--- src/rtl/mem_arbiter.sv ---
// Two-port arbiter in front of the shared 32x8 program/data memory: CPU has fixed
// priority, a saturating wait counter forces the host through after MAX_WAIT lost edges.
module mem_arbiter #(
    parameter int AW       = 5,
    parameter int DW       = 8,
    parameter int MAX_WAIT = 4
) (
    input  logic          clk,
    input  logic          rst_,

    input  logic          cpu_req,
    input  logic          cpu_wr,
    input  logic [AW-1:0] cpu_addr,
    input  logic [DW-1:0] cpu_wdata,
    output logic          cpu_gnt,
    output logic          cpu_rvalid,
    output logic [DW-1:0] cpu_rdata,

    input  logic          host_req,
    input  logic          host_wr,
    input  logic [AW-1:0] host_addr,
    input  logic [DW-1:0] host_wdata,
    output logic          host_gnt,
    output logic          host_rvalid,
    output logic [DW-1:0] host_rdata,

    output logic          mem_rd,
    output logic          mem_wr,
    output logic [AW-1:0] mem_addr,
    output logic [DW-1:0] mem_wdata,
    input  logic [DW-1:0] mem_rdata,

    output logic          owner
);

    localparam int            CW       = $clog2(MAX_WAIT + 1);
    localparam logic [CW-1:0] WAIT_SAT = CW'(MAX_WAIT);

    typedef enum logic {
        OWN_CPU  = 1'b0,
        OWN_HOST = 1'b1
    } owner_e;

    logic [CW-1:0] wait_cnt_q, wait_cnt_d;
    logic          mem_rd_q, mem_rd_d;
    logic          mem_wr_q, mem_wr_d;
    logic [AW-1:0] mem_addr_q, mem_addr_d;
    logic [DW-1:0] mem_wdata_q, mem_wdata_d;
    owner_e        owner_q, owner_d;
    logic          rd_pend_q, rd_pend_d;
    owner_e        rd_owner_q, rd_owner_d;

    logic          host_force;
    logic          cpu_win;
    logic          host_win;
    logic          xfer;
    logic          win_wr;
    logic [AW-1:0] win_addr;
    logic [DW-1:0] win_wdata;

    // Grants are held low during reset so no transfer can be counted
    // against a requester whose state is being cleared.
    always_comb begin
        host_force = (wait_cnt_q == WAIT_SAT);
        cpu_win    = 1'b0;
        host_win   = 1'b0;
        if (rst_) begin
            if (cpu_req && host_req) begin
                host_win = host_force;
                cpu_win  = !host_force;
            end else begin
                cpu_win  = cpu_req;
                host_win = host_req;
            end
        end
    end

    assign cpu_gnt  = cpu_win;
    assign host_gnt = host_win;
    assign xfer     = cpu_win | host_win;

    always_comb begin
        win_wr    = cpu_wr;
        win_addr  = cpu_addr;
        win_wdata = cpu_wdata;
        if (host_win) begin
            win_wr    = host_wr;
            win_addr  = host_addr;
            win_wdata = host_wdata;
        end
    end

    always_comb begin
        wait_cnt_d = wait_cnt_q;
        if (host_win) begin
            wait_cnt_d = '0;
        end else if (host_req && (wait_cnt_q != WAIT_SAT)) begin
            wait_cnt_d = wait_cnt_q + CW'(1);
        end
    end

    always_comb begin
        mem_rd_d    = xfer & ~win_wr;
        mem_wr_d    = xfer & win_wr;
        mem_addr_d  = mem_addr_q;
        mem_wdata_d = mem_wdata_q;
        owner_d     = owner_q;
        if (xfer) begin
            mem_addr_d  = win_addr;
            mem_wdata_d = win_wdata;
            owner_d     = host_win ? OWN_HOST : OWN_CPU;
        end
    end

    // The memory samples mem_rd one edge after the command is issued; data is then
    // valid for the following cycle, so the return tag is the command delayed once.
    always_comb begin
        rd_pend_d  = mem_rd_q;
        rd_owner_d = owner_q;
    end

    always_ff @(posedge clk or negedge rst_) begin
        if (!rst_) begin
            wait_cnt_q  <= '0;
            mem_rd_q    <= 1'b0;
            mem_wr_q    <= 1'b0;
            mem_addr_q  <= '0;
            mem_wdata_q <= '0;
            owner_q     <= OWN_CPU;
            rd_pend_q   <= 1'b0;
            rd_owner_q  <= OWN_CPU;
        end else begin
            wait_cnt_q  <= wait_cnt_d;
            mem_rd_q    <= mem_rd_d;
            mem_wr_q    <= mem_wr_d;
            mem_addr_q  <= mem_addr_d;
            mem_wdata_q <= mem_wdata_d;
            owner_q     <= owner_d;
            rd_pend_q   <= rd_pend_d;
            rd_owner_q  <= rd_owner_d;
        end
    end

    assign mem_rd    = mem_rd_q;
    assign mem_wr    = mem_wr_q;
    assign mem_addr  = mem_addr_q;
    assign mem_wdata = mem_wdata_q;
    assign owner     = owner_q;

    always_comb begin
        cpu_rvalid  = rd_pend_q && (rd_owner_q == OWN_CPU);
        host_rvalid = rd_pend_q && (rd_owner_q == OWN_HOST);
        cpu_rdata   = cpu_rvalid  ? mem_rdata : '0;
        host_rdata  = host_rvalid ? mem_rdata : '0;
    end

endmodule

--- config.mk ---
export PLATFORM = ihp-sg13g2
export DESIGN_NAME = mem_arbiter
export DESIGN_NICKNAME = d
export VERILOG_FILES = /design/src/rtl/mem_arbiter.sv
export SDC_FILE = /design/constraint.sdc
export NUM_CORES = 1
export LEC_CHECK = 0
export BUFFER_PORTS_ARGS = -buffer_cell sg13g2_buf_2
export CAP_MARGIN = 10
export CORE_MARGIN = 20
export CORE_UTILIZATION = 50
export CTS_BUF_LIST = sg13g2_buf_4
export CTS_CLUSTER_SIZE = 8
export DETAILED_ROUTE_END_ITERATION = 7
export GPL_ROUTABILITY_DRIVEN = 0
export PLACE_DENSITY = 0.94
export SYNTH_ARGS = -nofsm -noshare
export SYNTH_HDL_FRONTEND = slang
export SYNTH_SLANG_ARGS = --single-unit
--- constraint.sdc ---
create_clock -name clk -period 2.9 [get_ports clk]
set_input_delay 0.145 -clock clk [delete_from_list [all_inputs] [get_ports clk]]
set_output_delay 0.145 -clock clk [all_outputs]
set_load 0.03 [all_outputs]
--- ihp-sg13g2_excerpts/config.mk ---
# Excerpt of ihp-sg13g2/config.mk
# A value set with ?= is a default, which the design's own settings replace.
export DONT_USE_CELLS += \
sg13g2_lgcp_1 \
sg13g2_sighold \
sg13g2_slgcp_1 \
sg13g2_dfrbp_2
export CORE_MARGIN ?= 17.5
export PLACE_DENSITY ?= 0.65
export MIN_ROUTING_LAYER    ?= Metal2
export MAX_ROUTING_LAYER    ?= Metal5
--- ihp-sg13g2_excerpts/tech.lef ---
# Excerpt of ihp-sg13g2/lef/sg13g2_tech.lef
LAYER Metal2
  TYPE ROUTING ;
  DIRECTION VERTICAL ;
  PITCH 0.48 ;
  WIDTH 0.20 ;
END Metal2
LAYER Metal3
  TYPE ROUTING ;
  DIRECTION HORIZONTAL ;
  PITCH 0.42 ;
  WIDTH 0.20 ;
END Metal3
LAYER Metal4
  TYPE ROUTING ;
  DIRECTION VERTICAL ;
  PITCH 0.48 ;
  WIDTH 0.20 ;
END Metal4
LAYER Metal5
  TYPE ROUTING ;
  DIRECTION HORIZONTAL ;
  PITCH 0.42 ;
  WIDTH 0.20 ;
END Metal5
# Excerpt of ihp-sg13g2/lef/sg13g2_stdcell.lef
SITE CoreSite
  CLASS CORE ;
  SIZE 0.48 BY 3.78 ;
END CoreSite
--- ihp-sg13g2_excerpts/setRC.tcl ---
# Excerpt of ihp-sg13g2/setRC.tcl
# kohm/um and pF/um, for estimates until the routed wires are extracted.
set_layer_rc -layer Metal2 -resistance 2.53519E-03 -capacitance 1.69121E-04
set_layer_rc -layer Metal3 -resistance 1.54329E-03 -capacitance 1.82832E-04
set_layer_rc -layer Metal4 -resistance 6.31424E-04 -capacitance 1.66454E-04
set_layer_rc -layer Metal5 -resistance 6.84051E-04 -capacitance 8.57431E-05
set_wire_rc -signal -resistance 2.07259E-03 -capacitance 1.73072E-04
set_wire_rc -clock -resistance 2.48603E-03 -capacitance 1.44812E-04
--- ihp-sg13g2_excerpts/cells.lib ---
/* Parts of the Liberty data used for synthesis and timing (excerpt, values as in the source). It
   holds, for a selection of cell families, the type with the most instances after synthesis of run
   1. It also covers part of the worst setup path after synthesis of run 1. Delay tables are given
   for some arcs of that path, cut to the rows and columns near its slews and loads. Further tables
   are examples, with their first few index points only. Other cells, attributes and tables are
   omitted. */
/* ihp-sg13g2/lib/sg13g2_stdcell_typ_1p20V_25C.lib */
library (sg13g2_stdcell_typ_1p20V_25C) {
  delay_model : table_lookup;
  capacitive_load_unit (1,pf);
  leakage_power_unit : "1pW";
  time_unit : "1ns";
  voltage_unit : "1V";
  input_threshold_pct_fall : 50;
  input_threshold_pct_rise : 50;
  nom_temperature : 25;
  nom_voltage : 1.2;
  output_threshold_pct_fall : 50;
  output_threshold_pct_rise : 50;
  slew_lower_threshold_pct_fall : 20;
  slew_lower_threshold_pct_rise : 20;
  slew_upper_threshold_pct_fall : 80;
  slew_upper_threshold_pct_rise : 80;
  operating_conditions (sg13g2_stdcell_typ_1p20V_25C) {
    process : 1;
    temperature : 25;
    voltage : 1.2;
  }
  lu_table_template (TIMING_DELAY_7x7ds1) {
    variable_1 : input_net_transition;
    variable_2 : total_output_net_capacitance;
  }
  power_lut_template (passive_POWER_7x1ds1) {
    variable_1 : input_transition_time;
  }
  cell (sg13g2_a21oi_1) {
    area : 9.072;
    pin (Y) {
      direction : "output";
      function : "!((A1*A2)+B1)";
      timing () {
        related_pin : "A2";
        timing_sense : negative_unate;
        timing_type : combinational;
        cell_fall (TIMING_DELAY_7x7ds1) {
          index_1 ("0.0186, 0.0966");
          index_2 ("0.001, 0.0234, 0.039");
          values ( \
            "0.0437264, 0.138243, 0.202253", \
            "0.0725252, 0.175583, 0.240124" \
          );
        }
      }
    }
    pin (A1) {
      direction : "input";
      capacitance : 0.00301392;
      rise_capacitance : 0.00298592;
      fall_capacitance : 0.00304192;
    }
    pin (A2) {
      direction : "input";
      capacitance : 0.00304949;
      rise_capacitance : 0.00309582;
      fall_capacitance : 0.00300316;
    }
    pin (B1) {
      direction : "input";
      capacitance : 0.00287829;
      rise_capacitance : 0.0029488;
      fall_capacitance : 0.00280779;
    }
  }
  cell (sg13g2_a22oi_1) {
    area : 10.8486;
    cell_leakage_power : 138.865;
    pin (Y) {
      direction : "output";
      function : "!((A1*A2)+(B1*B2))";
    }
    pin (A1) {
      direction : "input";
      capacitance : 0.00310361;
      rise_capacitance : 0.00308057;
      fall_capacitance : 0.00312665;
    }
    pin (A2) {
      direction : "input";
      capacitance : 0.00309569;
      rise_capacitance : 0.00314706;
      fall_capacitance : 0.00304433;
    }
    pin (B1) {
      direction : "input";
      capacitance : 0.00303787;
      rise_capacitance : 0.00317505;
      fall_capacitance : 0.0029007;
    }
    pin (B2) {
      direction : "input";
      capacitance : 0.00301539;
      rise_capacitance : 0.00307879;
      fall_capacitance : 0.002952;
    }
  }
  cell (sg13g2_and2_1) {
    area : 9.072;
    cell_leakage_power : 137.61;
    pin (X) {
      direction : "output";
      function : "(A*B)";
    }
    pin (A) {
      direction : "input";
      capacitance : 0.00254256;
      rise_capacitance : 0.00254437;
      fall_capacitance : 0.00254074;
    }
    pin (B) {
      direction : "input";
      capacitance : 0.00253612;
      rise_capacitance : 0.0025895;
      fall_capacitance : 0.00248274;
    }
  }
  cell (sg13g2_buf_2) {
    area : 9.072;
    pin (X) {
      direction : "output";
      function : "A";
      timing () {
        related_pin : "A";
        timing_sense : positive_unate;
        timing_type : combinational;
        cell_fall (TIMING_DELAY_7x7ds1) {
          index_1 ("0.0186, 0.0966, 0.174");
          index_2 ("0.001, 0.0468, 0.078");
          values ( \
            "0.0610477, 0.122568, 0.157706", \
            "0.0973287, 0.160149, 0.195372", \
            "0.121182, 0.185907, 0.221283" \
          );
        }
      }
    }
    pin (A) {
      direction : "input";
      capacitance : 0.00261926;
      rise_capacitance : 0.002663;
      fall_capacitance : 0.00257552;
    }
  }
  cell (sg13g2_dfrbpq_1) {
    area : 48.9888;
    cell_leakage_power : 510.516;
    pin (Q) {
      direction : "output";
      function : "IQ";
      timing () {
        related_pin : "CLK";
        timing_sense : non_unate;
        timing_type : rising_edge;
        cell_rise (TIMING_DELAY_7x7ds1) {
          index_1 ("0.0186, 0.0966, 0.174");
          index_2 ("0.001, 0.0234");
          values ( \
            "0.156312, 0.221556", \
            "0.193883, 0.259702", \
            "0.219552, 0.28525" \
          );
        }
      }
    }
    pin (CLK) {
      direction : "input";
      capacitance : 0.00276968;
      rise_capacitance : 0.00296935;
      fall_capacitance : 0.00253673;
      internal_power () {
        rise_power (passive_POWER_7x1ds1) {
          index_1 ("0.0186, 0.0966, 0.174");
          values ( \
            "0.0110468, 0.0106605, 0.0106869" \
          );
        }
      }
    }
    pin (D) {
      direction : "input";
      capacitance : 0.00141962;
      rise_capacitance : 0.00140953;
      fall_capacitance : 0.00142972;
    }
    pin (RESET_B) {
      direction : "input";
      capacitance : 0.00508666;
      rise_capacitance : 0.00509659;
      fall_capacitance : 0.00507838;
    }
    ff (IQ,IQN) {
      clear : "RESET_B'";
      clocked_on : "CLK";
      next_state : "D";
    }
  }
  cell (sg13g2_inv_1) {
    area : 5.4432;
    cell_leakage_power : 63.0032;
    pin (Y) {
      direction : "output";
      function : "!(A)";
    }
    pin (A) {
      direction : "input";
      capacitance : 0.00286745;
      rise_capacitance : 0.0029192;
      fall_capacitance : 0.00281571;
    }
  }
  cell (sg13g2_nor2b_1) {
    area : 9.072;
    pin (Y) {
      direction : "output";
      function : "!(A+!B_N)";
      timing () {
        related_pin : "B_N";
        timing_sense : positive_unate;
        timing_type : combinational;
        cell_rise (TIMING_DELAY_7x7ds1) {
          index_1 ("0.0186, 0.0966, 0.174");
          index_2 ("0.001, 0.0234, 0.039");
          values ( \
            "0.0718906, 0.203199, 0.292994", \
            "0.105429, 0.236985, 0.327056", \
            "0.126989, 0.258726, 0.348764" \
          );
        }
      }
    }
    pin (A) {
      direction : "input";
      capacitance : 0.00292348;
      rise_capacitance : 0.00299738;
      fall_capacitance : 0.00284958;
    }
    pin (B_N) {
      direction : "input";
      capacitance : 0.00226593;
      rise_capacitance : 0.00229613;
      fall_capacitance : 0.00223574;
    }
  }
  cell (sg13g2_o21ai_1) {
    area : 9.072;
    cell_leakage_power : 126.64;
    pin (Y) {
      direction : "output";
      function : "!((A1+A2)*B1)";
    }
    pin (A1) {
      direction : "input";
      capacitance : 0.00337155;
      rise_capacitance : 0.00346418;
      fall_capacitance : 0.00327892;
    }
    pin (A2) {
      direction : "input";
      capacitance : 0.0033406;
      rise_capacitance : 0.00352754;
      fall_capacitance : 0.00315366;
    }
    pin (B1) {
      direction : "input";
      capacitance : 0.00320963;
      rise_capacitance : 0.00329962;
      fall_capacitance : 0.00311964;
    }
  }
}
# --- Use of the excerpt's cells after synthesis of run 1 ---
synth_cell_usage:
  columns: ["cell_type", "count", "area_um2"]
  rows:
  - ["o21ai_1", 33, 299.4]
  - ["and2_1", 31, 281.2]
  - ["dfrbpq_1", 21, 1028.8]
  - ["a22oi_1", 13, 141.0]
  - ["inv_1", 7, 38.1]
  - ["buf_2", 5, 45.4]
  - ["a21oi_1", 4, 36.3]
  - ["nor2b_1", 2, 18.1]
  - ["types not in the excerpt (11)", 19, 230.4]
  - ["all cells", 135, 2118.7]

# --- Cell delays on the worst setup path before layout of run 1 ---
# OpenSTA, ideal clock, no wires.
synth_launch:
  path_kind: "register to output"
  launch_clk_at_ns: 0.0000
synth_arcs:
  columns: ["cell_type", "pins", "edges", "input_transition_ns", "fanout", "load_pF", "cell_delay_ns", "out_arrival_ns"]
  rows:
  - ["dfrbpq_1", "CLK -> Q", "rise -> rise", 0.0000, 5, 0.0174, 0.1949, 0.1949]
  - ["nor2b_1", "B_N -> Y", "rise -> rise", 0.0799, 1, 0.0031, 0.1106, 0.3054]
  - ["a21oi_1", "A2 -> Y", "rise -> fall", 0.0527, 5, 0.0152, 0.1186, 0.4240]
  - ["buf_2", "A -> X", "fall -> fall", 0.1112, 10, 0.0312, 0.1435, 0.5675]
  - ["nor2_1", "B -> Y", "fall -> rise", 0.0613, 1, 0.0300, 0.2253, 0.7929]
synth_path_end:
  arrival_ns: 0.7929
  t_required_ns: 2.7550
  setup_slack_ns: 1.9621

==> flow_summary.ini, run 1 <==
[outcome]
status = complete, no violations

[final_layout]
n_antenna_cell = 0
layout_commonest_cell = buf_2
finalNetCount = 262
multiInputGateArea_um2 = 914
syn_to_final_growth_pct = 34.9
stdcell_count = 223
drive_gt1_frac = 0.363
regArea_mm2 = 0.00103
fillCellCount = 194
final_cell_mix = 75 x buf_2, 33 x o21ai_1, 31 x and2_1, 21 x dfrbpq_1, 15 x buf_1
fin_util = 0.730

[timing]
relSlewSlack = 0.831
period_needed_ns = 1.29
clock_skew_ns = 0.00378
worst_pin_slew_ns = 0.425
fanout_violations = 0
finalSetupViolations = 0
report.final.slew_viol_count = 0
grt_setup_unrepaired = no
period_share = 0.445
setup_tns_ns = 0
max_freq_ghz = 0.775
final_hold_viol_count = 0

[global_route]
gr-usage-all-layers = 0.0756
grt_antenna_before_repair = 0
grt_pass1_wl_um = 8810
grt_pass1_vias = 1215
grt_max_degree = 9
grt_overflow_total = 0

[cts]
cts.htree.levels = 2
cts.sinks = 21
cts_buffer_depth = 2
cts_setup_buffers = 0
cts_hold_buf = 0
path_clk_slew_ns = 0.04
cts_resized = 0
clock_latency_ns = 0.18
root_buffer = buf_4
cts_tree = done
cts_buffers = 5

[pwr]
power.share.combinational = 0.220
p_int_w = 0.000573
swShare = 0.246
power_frac_clock = 0.171
p_per_area_mw_per_mm2 = 266
p_seq_frac = 0.609
p_sw_w = 0.000187
p_total_w = 0.000760
p_leak_nw = 85.2
ir_worst_vdd_mv = 4.86

[worst_setup_path]
crit_end = mem_wdata[4]$_DFFE_PN0P_
crit_family = compound AO/OA/AOI/OAI gates
r2r-start = wait_cnt_q[1]$_DFFE_PN0P_
slowest_stage = o21ai_1
r2r-end = mem_wdata[4]$_DFFE_PN0P_
crit_type = flop to flop
cpPeakStageDelay_ns = 0.36
crit_chain = nand2b_2, o21ai_1, buf_1, a22oi_1, o21ai_1
path_buf_inv = 1
critical_path.most_common_cell = o21ai_1
cp_max_fo = 8
rr_worst_depth = 5
r2r_slack_ns = 1.61
worstSetupStartpointType = flop
crit_cells = 5
crit_start = wait_cnt_q[1]$_DFFE_PN0P_
cp-end-kind = flop
arrival_ns = 1.34
required_ns = 2.95

[yosys]
synth_comb_area_leader = compound AO/OA/AOI/OAI gates
synth_compound_area_frac = 0.238
netlist_instances = 135
avgSynthCellArea_um2 = 15.7
syn-cell-area_mm2 = 0.00212
ys_types = 19
synth-simple-area-share = 0.194
ys_ff_latch = 21
synthMuxAreaShare = 0
syn_nets = 175
yosysWarnings = 1
seq_area_frac_synth = 0.486
synth_xor_area_frac = 0

[drt]
drc_errors = 0
wl_metal2_um = 3140
ant_nets = 0
drtPass1Iterations = 4
first_iter_violations = 101
wl_um = 6090
wl_per_cell_um = 27.3
wl_metal3_um = 2710
vias = 1285
vias_per_cell = 5.76
metal4_length_um = 243

[worst_hold_path]
min_path_type = primary input to flop

[floorplan]
initial_core_util = 0.541
die_y_um = 105
die-area_mm2 = 0.0110
taps = 0
placeableCoreArea_mm2 = 0.00392
die_w_um = 105
io_pins = 76
core.rowCount = 16

[job]
maxCapViolations = 0

[placed_design]
port_buffers = 75
hpwl_um = 5250
dp.cells = 215
==> layer usage <==
metal	vias up	part of all wire	GRT usage
Metal3	46	0.44	0.113
Metal4	0	0.040	0
Metal2	580	0.52	0.202
Metal5	-	0	0
Metal1	659	-	-
==> flip-flops by register name (all words and copies together), names as in the netlist <==
name / flops
mem_wr: 1
rd_owner_q: 1
wait_cnt_q: 3
mem_wdata: 8
mem_rd: 1
owner: 1
rd_pend_q: 1
mem_addr: 5
==> worst min path at each step <==
stage	to	depth (start not counted)	slack [ns]	from
finish	mem_rd$_DFF_PN0_	2	0.12	cpu_wr
global route	mem_rd$_DFF_PN0_	2	0.11	cpu_wr
CTS	mem_rd$_DFF_PN0_	2	0.11	cpu_wr
detailed placement	rd_pend_q$_DFF_PN0_	0	0.21	mem_rd$_DFF_PN0_
global placement	rd_pend_q$_DFF_PN0_	0	0.20	mem_rd$_DFF_PN0_
floorplan	mem_rd$_DFF_PN0_	1	0.23	cpu_wr
==> final cells by class <==
type	instances	area share
clock inverter	3	0.00571
sequential	21	0.360
multi-input combinational	97	0.320
timing repair buffer	90	0.276
inverter	7	0.0133
clock buffer	5	0.0254
==> power by group through the flow <==
| stage | Clock [W] | Combinational (W) | Sequential [W] |
|---|---|---|---|
| final | 0.000130 | 0.000167 | 0.000463 |
| after detailed placement | 0 | 0.000166 | 0.000467 |
| after CTS | 0.000133 | 0.000167 | 0.000462 |
| after global routing | 0.000144 | 0.000180 | 0.000466 |
| after global placement | 0 | 0.000160 | 0.000465 |
| after floorplan | 0 | 0.0000748 | 0.000489 |
==> cell families (layout without fill, tap and decap cells) <==
logic type      count (synthesis)  after routing
simple gates                   45             45
buf+inv                        17            105
flops                          21             21
compound gates                 52             52
==> Yosys cell counts <==
cell | n | area share
a21oi_1 | 4 | 0.017
nand3_1 | 2 | 0.0086
buf_4 | 1 | 0.0069
nand2_1 | 4 | 0.014
buf_2 | 5 | 0.021
o21ai_1 | 33 | 0.14
a22oi_1 | 13 | 0.067
a221oi_1 | 1 | 0.0069
a21o_1 | 1 | 0.0060
and2_1 | 31 | 0.13
nor2_1 | 2 | 0.0069
nand3b_1 | 1 | 0.0060
buf_8 | 3 | 0.033
inv_1 | 7 | 0.018
buf_1 | 1 | 0.0034
dfrbpq_1 | 21 | 0.49
nand4_1 | 2 | 0.010
nand2b_2 | 1 | 0.0069
nor2b_1 | 2 | 0.0086
==> through the flow <==
stage / hold slack [ns] / setup slack [ns] / instance area [um^2]
2_1_floorplan: 0.226 / 1.96 / 2120
3_3_place_gp: 0.202 / 1.70 / 2770
3_5_place_dp: 0.207 / 1.60 / 2770
4_1_cts: 0.111 / 1.65 / 2860
5_1_grt: 0.110 / 1.53 / 2860
6_report: 0.120 / 1.61 / 2860
No activity file was read; power rests on OpenSTA's default activity.
==> run 2: changes to the inputs <==
- ABC_AREA: default -> 1
- CORE_UTILIZATION: 50 -> 42
- PLACE_DENSITY: 0.94 -> 0.84
- clock period: 2.9 -> 1.1 ns (I/O delays scaled with it)
==> run 2 against run 1 <==
Net effect: clock power grew to 2.6 times the previous value; setup slack lost 1.5 ns; sequential power grew to 2.7 times the previous value; largest power group unchanged; via count shrank 4.3%; cell count grew 17%.
==> flow_summary.ini, run 2 <==
[placed_design]
hpwl_um = 4650
dp.cells = 249
port_buffers = 75

[floorplan]
core.rowCount = 18
die-area_mm2 = 0.0125
initial_core_util = 0.447
placeableCoreArea_mm2 = 0.00487
die_y_um = 112
die_w_um = 112
io_pins = 76
taps = 0

[final_layout]
layout_commonest_cell = buf_2
fillCellCount = 272
largest_reg_flops = 8
finalNetCount = 300
stdcell_count = 261
final_cell_mix = 75 x buf_2, 64 x nand2_1, 23 x inv_1, 21 x dfrbpq_1
drive_gt1_frac = 0.352
syn_to_final_growth_pct = 38.4
n_antenna_cell = 0

[cts]
cts_tree = done
clock_latency_ns = 0.19
path_clk_slew_ns = 0.04
cts_resized = 0
cts.htree.levels = 2
cts_buffer_depth = 2
cts.sinks = 21
root_buffer = buf_4
cts_buffers = 5

[drt]
vias_per_cell = 4.71
ant_nets = 0
vias = 1230
drtPass1Iterations = 4
wl_per_cell_um = 21.0
wl_um = 5470
drc_errors = 0
first_iter_violations = 68

[worst_setup_path]
rr_worst_depth = 10
r2r_slack_ns = 0.09
r2r-start = wait_cnt_q[0]$_DFFE_PN0P_
cp_max_fo = 8
crit_type = flop to flop
required_ns = 1.17
cp-end-kind = flop
r2r-end = mem_wdata[7]$_DFFE_PN0P_
arrival_ns = 1.08
worstSetupStartpointType = flop

[yosys]
yosysWarnings = 1
netlist_instances = 166
ys_types = 18
synth.largest_area_cell = dfrbpq_1
yosysMostFrequentCell = nand2_1
synth.top_cell.area_share = 0.473
synth_area_leaders = dfrbpq_1 47%, nand2_1 21%, nand3_1 6.7%
syn-cell-area_mm2 = 0.00218
netlist_top_cells_count = 64 x nand2_1, 21 x dfrbpq_1, 20 x inv_1
ys_ff_latch = 21
synth_ff_type = dfrbpq_1
syn_nets = 206
seq_area_frac_synth = 0.473
avgSynthCellArea_um2 = 13.1

[global_route]
gr-usage-all-layers = 0.0625
grt_pass1_vias = 1275
grt_antenna_before_repair = 0
grt_overflow_total = 0
grt_pass1_wl_um = 8320
grt_max_degree = 9

[timing]
finalSetupViolations = 0
clock_skew_ns = 0.00286
max_freq_ghz = 0.989
fanout_violations = 0
final_hold_viol_count = 0
report.final.slew_viol_count = 0
period_share = 0.919
relSlewSlack = 0.903
timing.hold.ws_ns = 0.0858
worst_pin_slew_ns = 0.244
period_needed_ns = 1.01

[worst_hold_path]
min_path_type = primary input to flop
holdPathStages = 3
whs_endpoint = mem_rd$_DFF_PN0_
min_from = host_wr

[job]
maxCapViolations = 0

[pwr]
p_per_area_mw_per_mm2 = 698
ir_worst_vdd_mv = 8.65
p_leak_nw = 132

[outcome]
status = complete, no violations
## run 2: cell types whose count changed in the layout (fill, tap and decap cells not counted), sizes merged, moves of 2 or more
| cell | change |
|---|---|
| nand4 | -2 |
| and2 | -31 |
| inv | +13 |
| nand3 | +14 |
| nor2 | +16 |
| a22oi | -13 |
| buf | +2 |
| o21ai | -30 |
| nand2 | +69 |
## run 2: logic make-up after synthesis
group                  Yosys count  synth area share
AO/OA/AOI/OAI                    8            0.0375
XOR/XNOR                         1           0.00667
AND/OR/NAND/NOR                111             0.406
buffers and inverters           25            0.0767
flip-flops                      21             0.473
## run 2: worst max path at each step
stage	slack [ns]	end	startpoint	depth (start not counted)
after floorplan	0.18	cpu_rdata[0]	rd_pend_q$_DFF_PN0_	3
after global placement	0.16	mem_wdata[5]$_DFFE_PN0P_	wait_cnt_q[0]$_DFFE_PN0P_	9
after detailed placement	0.12	mem_addr[1]$_DFFE_PN0P_	wait_cnt_q[0]$_DFFE_PN0P_	9
after CTS	0.08	host_gnt	wait_cnt_q[0]$_DFFE_PN0P_	6
after global routing	-0.001	mem_wdata[7]$_DFFE_PN0P_	wait_cnt_q[0]$_DFFE_PN0P_	10
final	0.09	mem_wdata[7]$_DFFE_PN0P_	wait_cnt_q[0]$_DFFE_PN0P_	10
## run 2: report_power, final
part,switching [W],internal (W),total (W)
sequential,0.0000515,0.00120,0.00125
clock,0.000167,0.000175,0.000342
combinational,0.000309,0.000198,0.000507
## run 2: per-layer routing
| layer | GRT usage | wire [um] | vias to the layer above |
|---|---|---|---|
| Metal1 | - | - | 710 |
| Metal2 | 0.166 | 2960 | 510 |
| Metal3 | 0.0936 | 2470 | 10 |
| Metal4 | 0 | 36 | 0 |
| Metal5 | 0 | 0 | - |
## run 2: timing repair
action / CTS / global route
hold buffers: 0 / 0
setup buffers: 0 / 4
endpoints found under the setup margin: 0 / 1
## run 2: worst max-delay path, cell delays in order, from the launching register on
cell and delay [ns]:
dfrbpq_1 0.20, nor2_2 0.08, nand2_2 0.06, nand2_2 0.07, nand2_2 0.11, buf_1 0.10, buf_1 0.10, nand2_2 0.04
nand2_1 0.04, nand2_1 0.04, nand2_1 0.06
## run 2: layout make-up
cell class	count	area [um^2]	share of cell area
Multi-Input combinational cell	120	980	0.325
Inverter	20	109	0.0362
Sequential cell	21	1030	0.342
Clock buffer	5	72.6	0.0241
Timing Repair Buffer	92	804	0.267
Clock inverter	3	16.3	0.00542
## run 2: stage by stage
step           setup WS (ns)   util  setup TNS [ns]  cell area (um^2)  total power [W]
2_1_floorplan          0.179      -               0              2180          0.00158
3_3_place_gp           0.160  0.594               0              2890          0.00176
3_5_place_dp           0.118  0.594               0              2890          0.00177
4_1_cts               0.0772  0.613               0              2980          0.00211
5_1_grt            -0.000955  0.619       -0.000955              3010          0.00220
6_report              0.0893  0.619               0              3010          0.00210
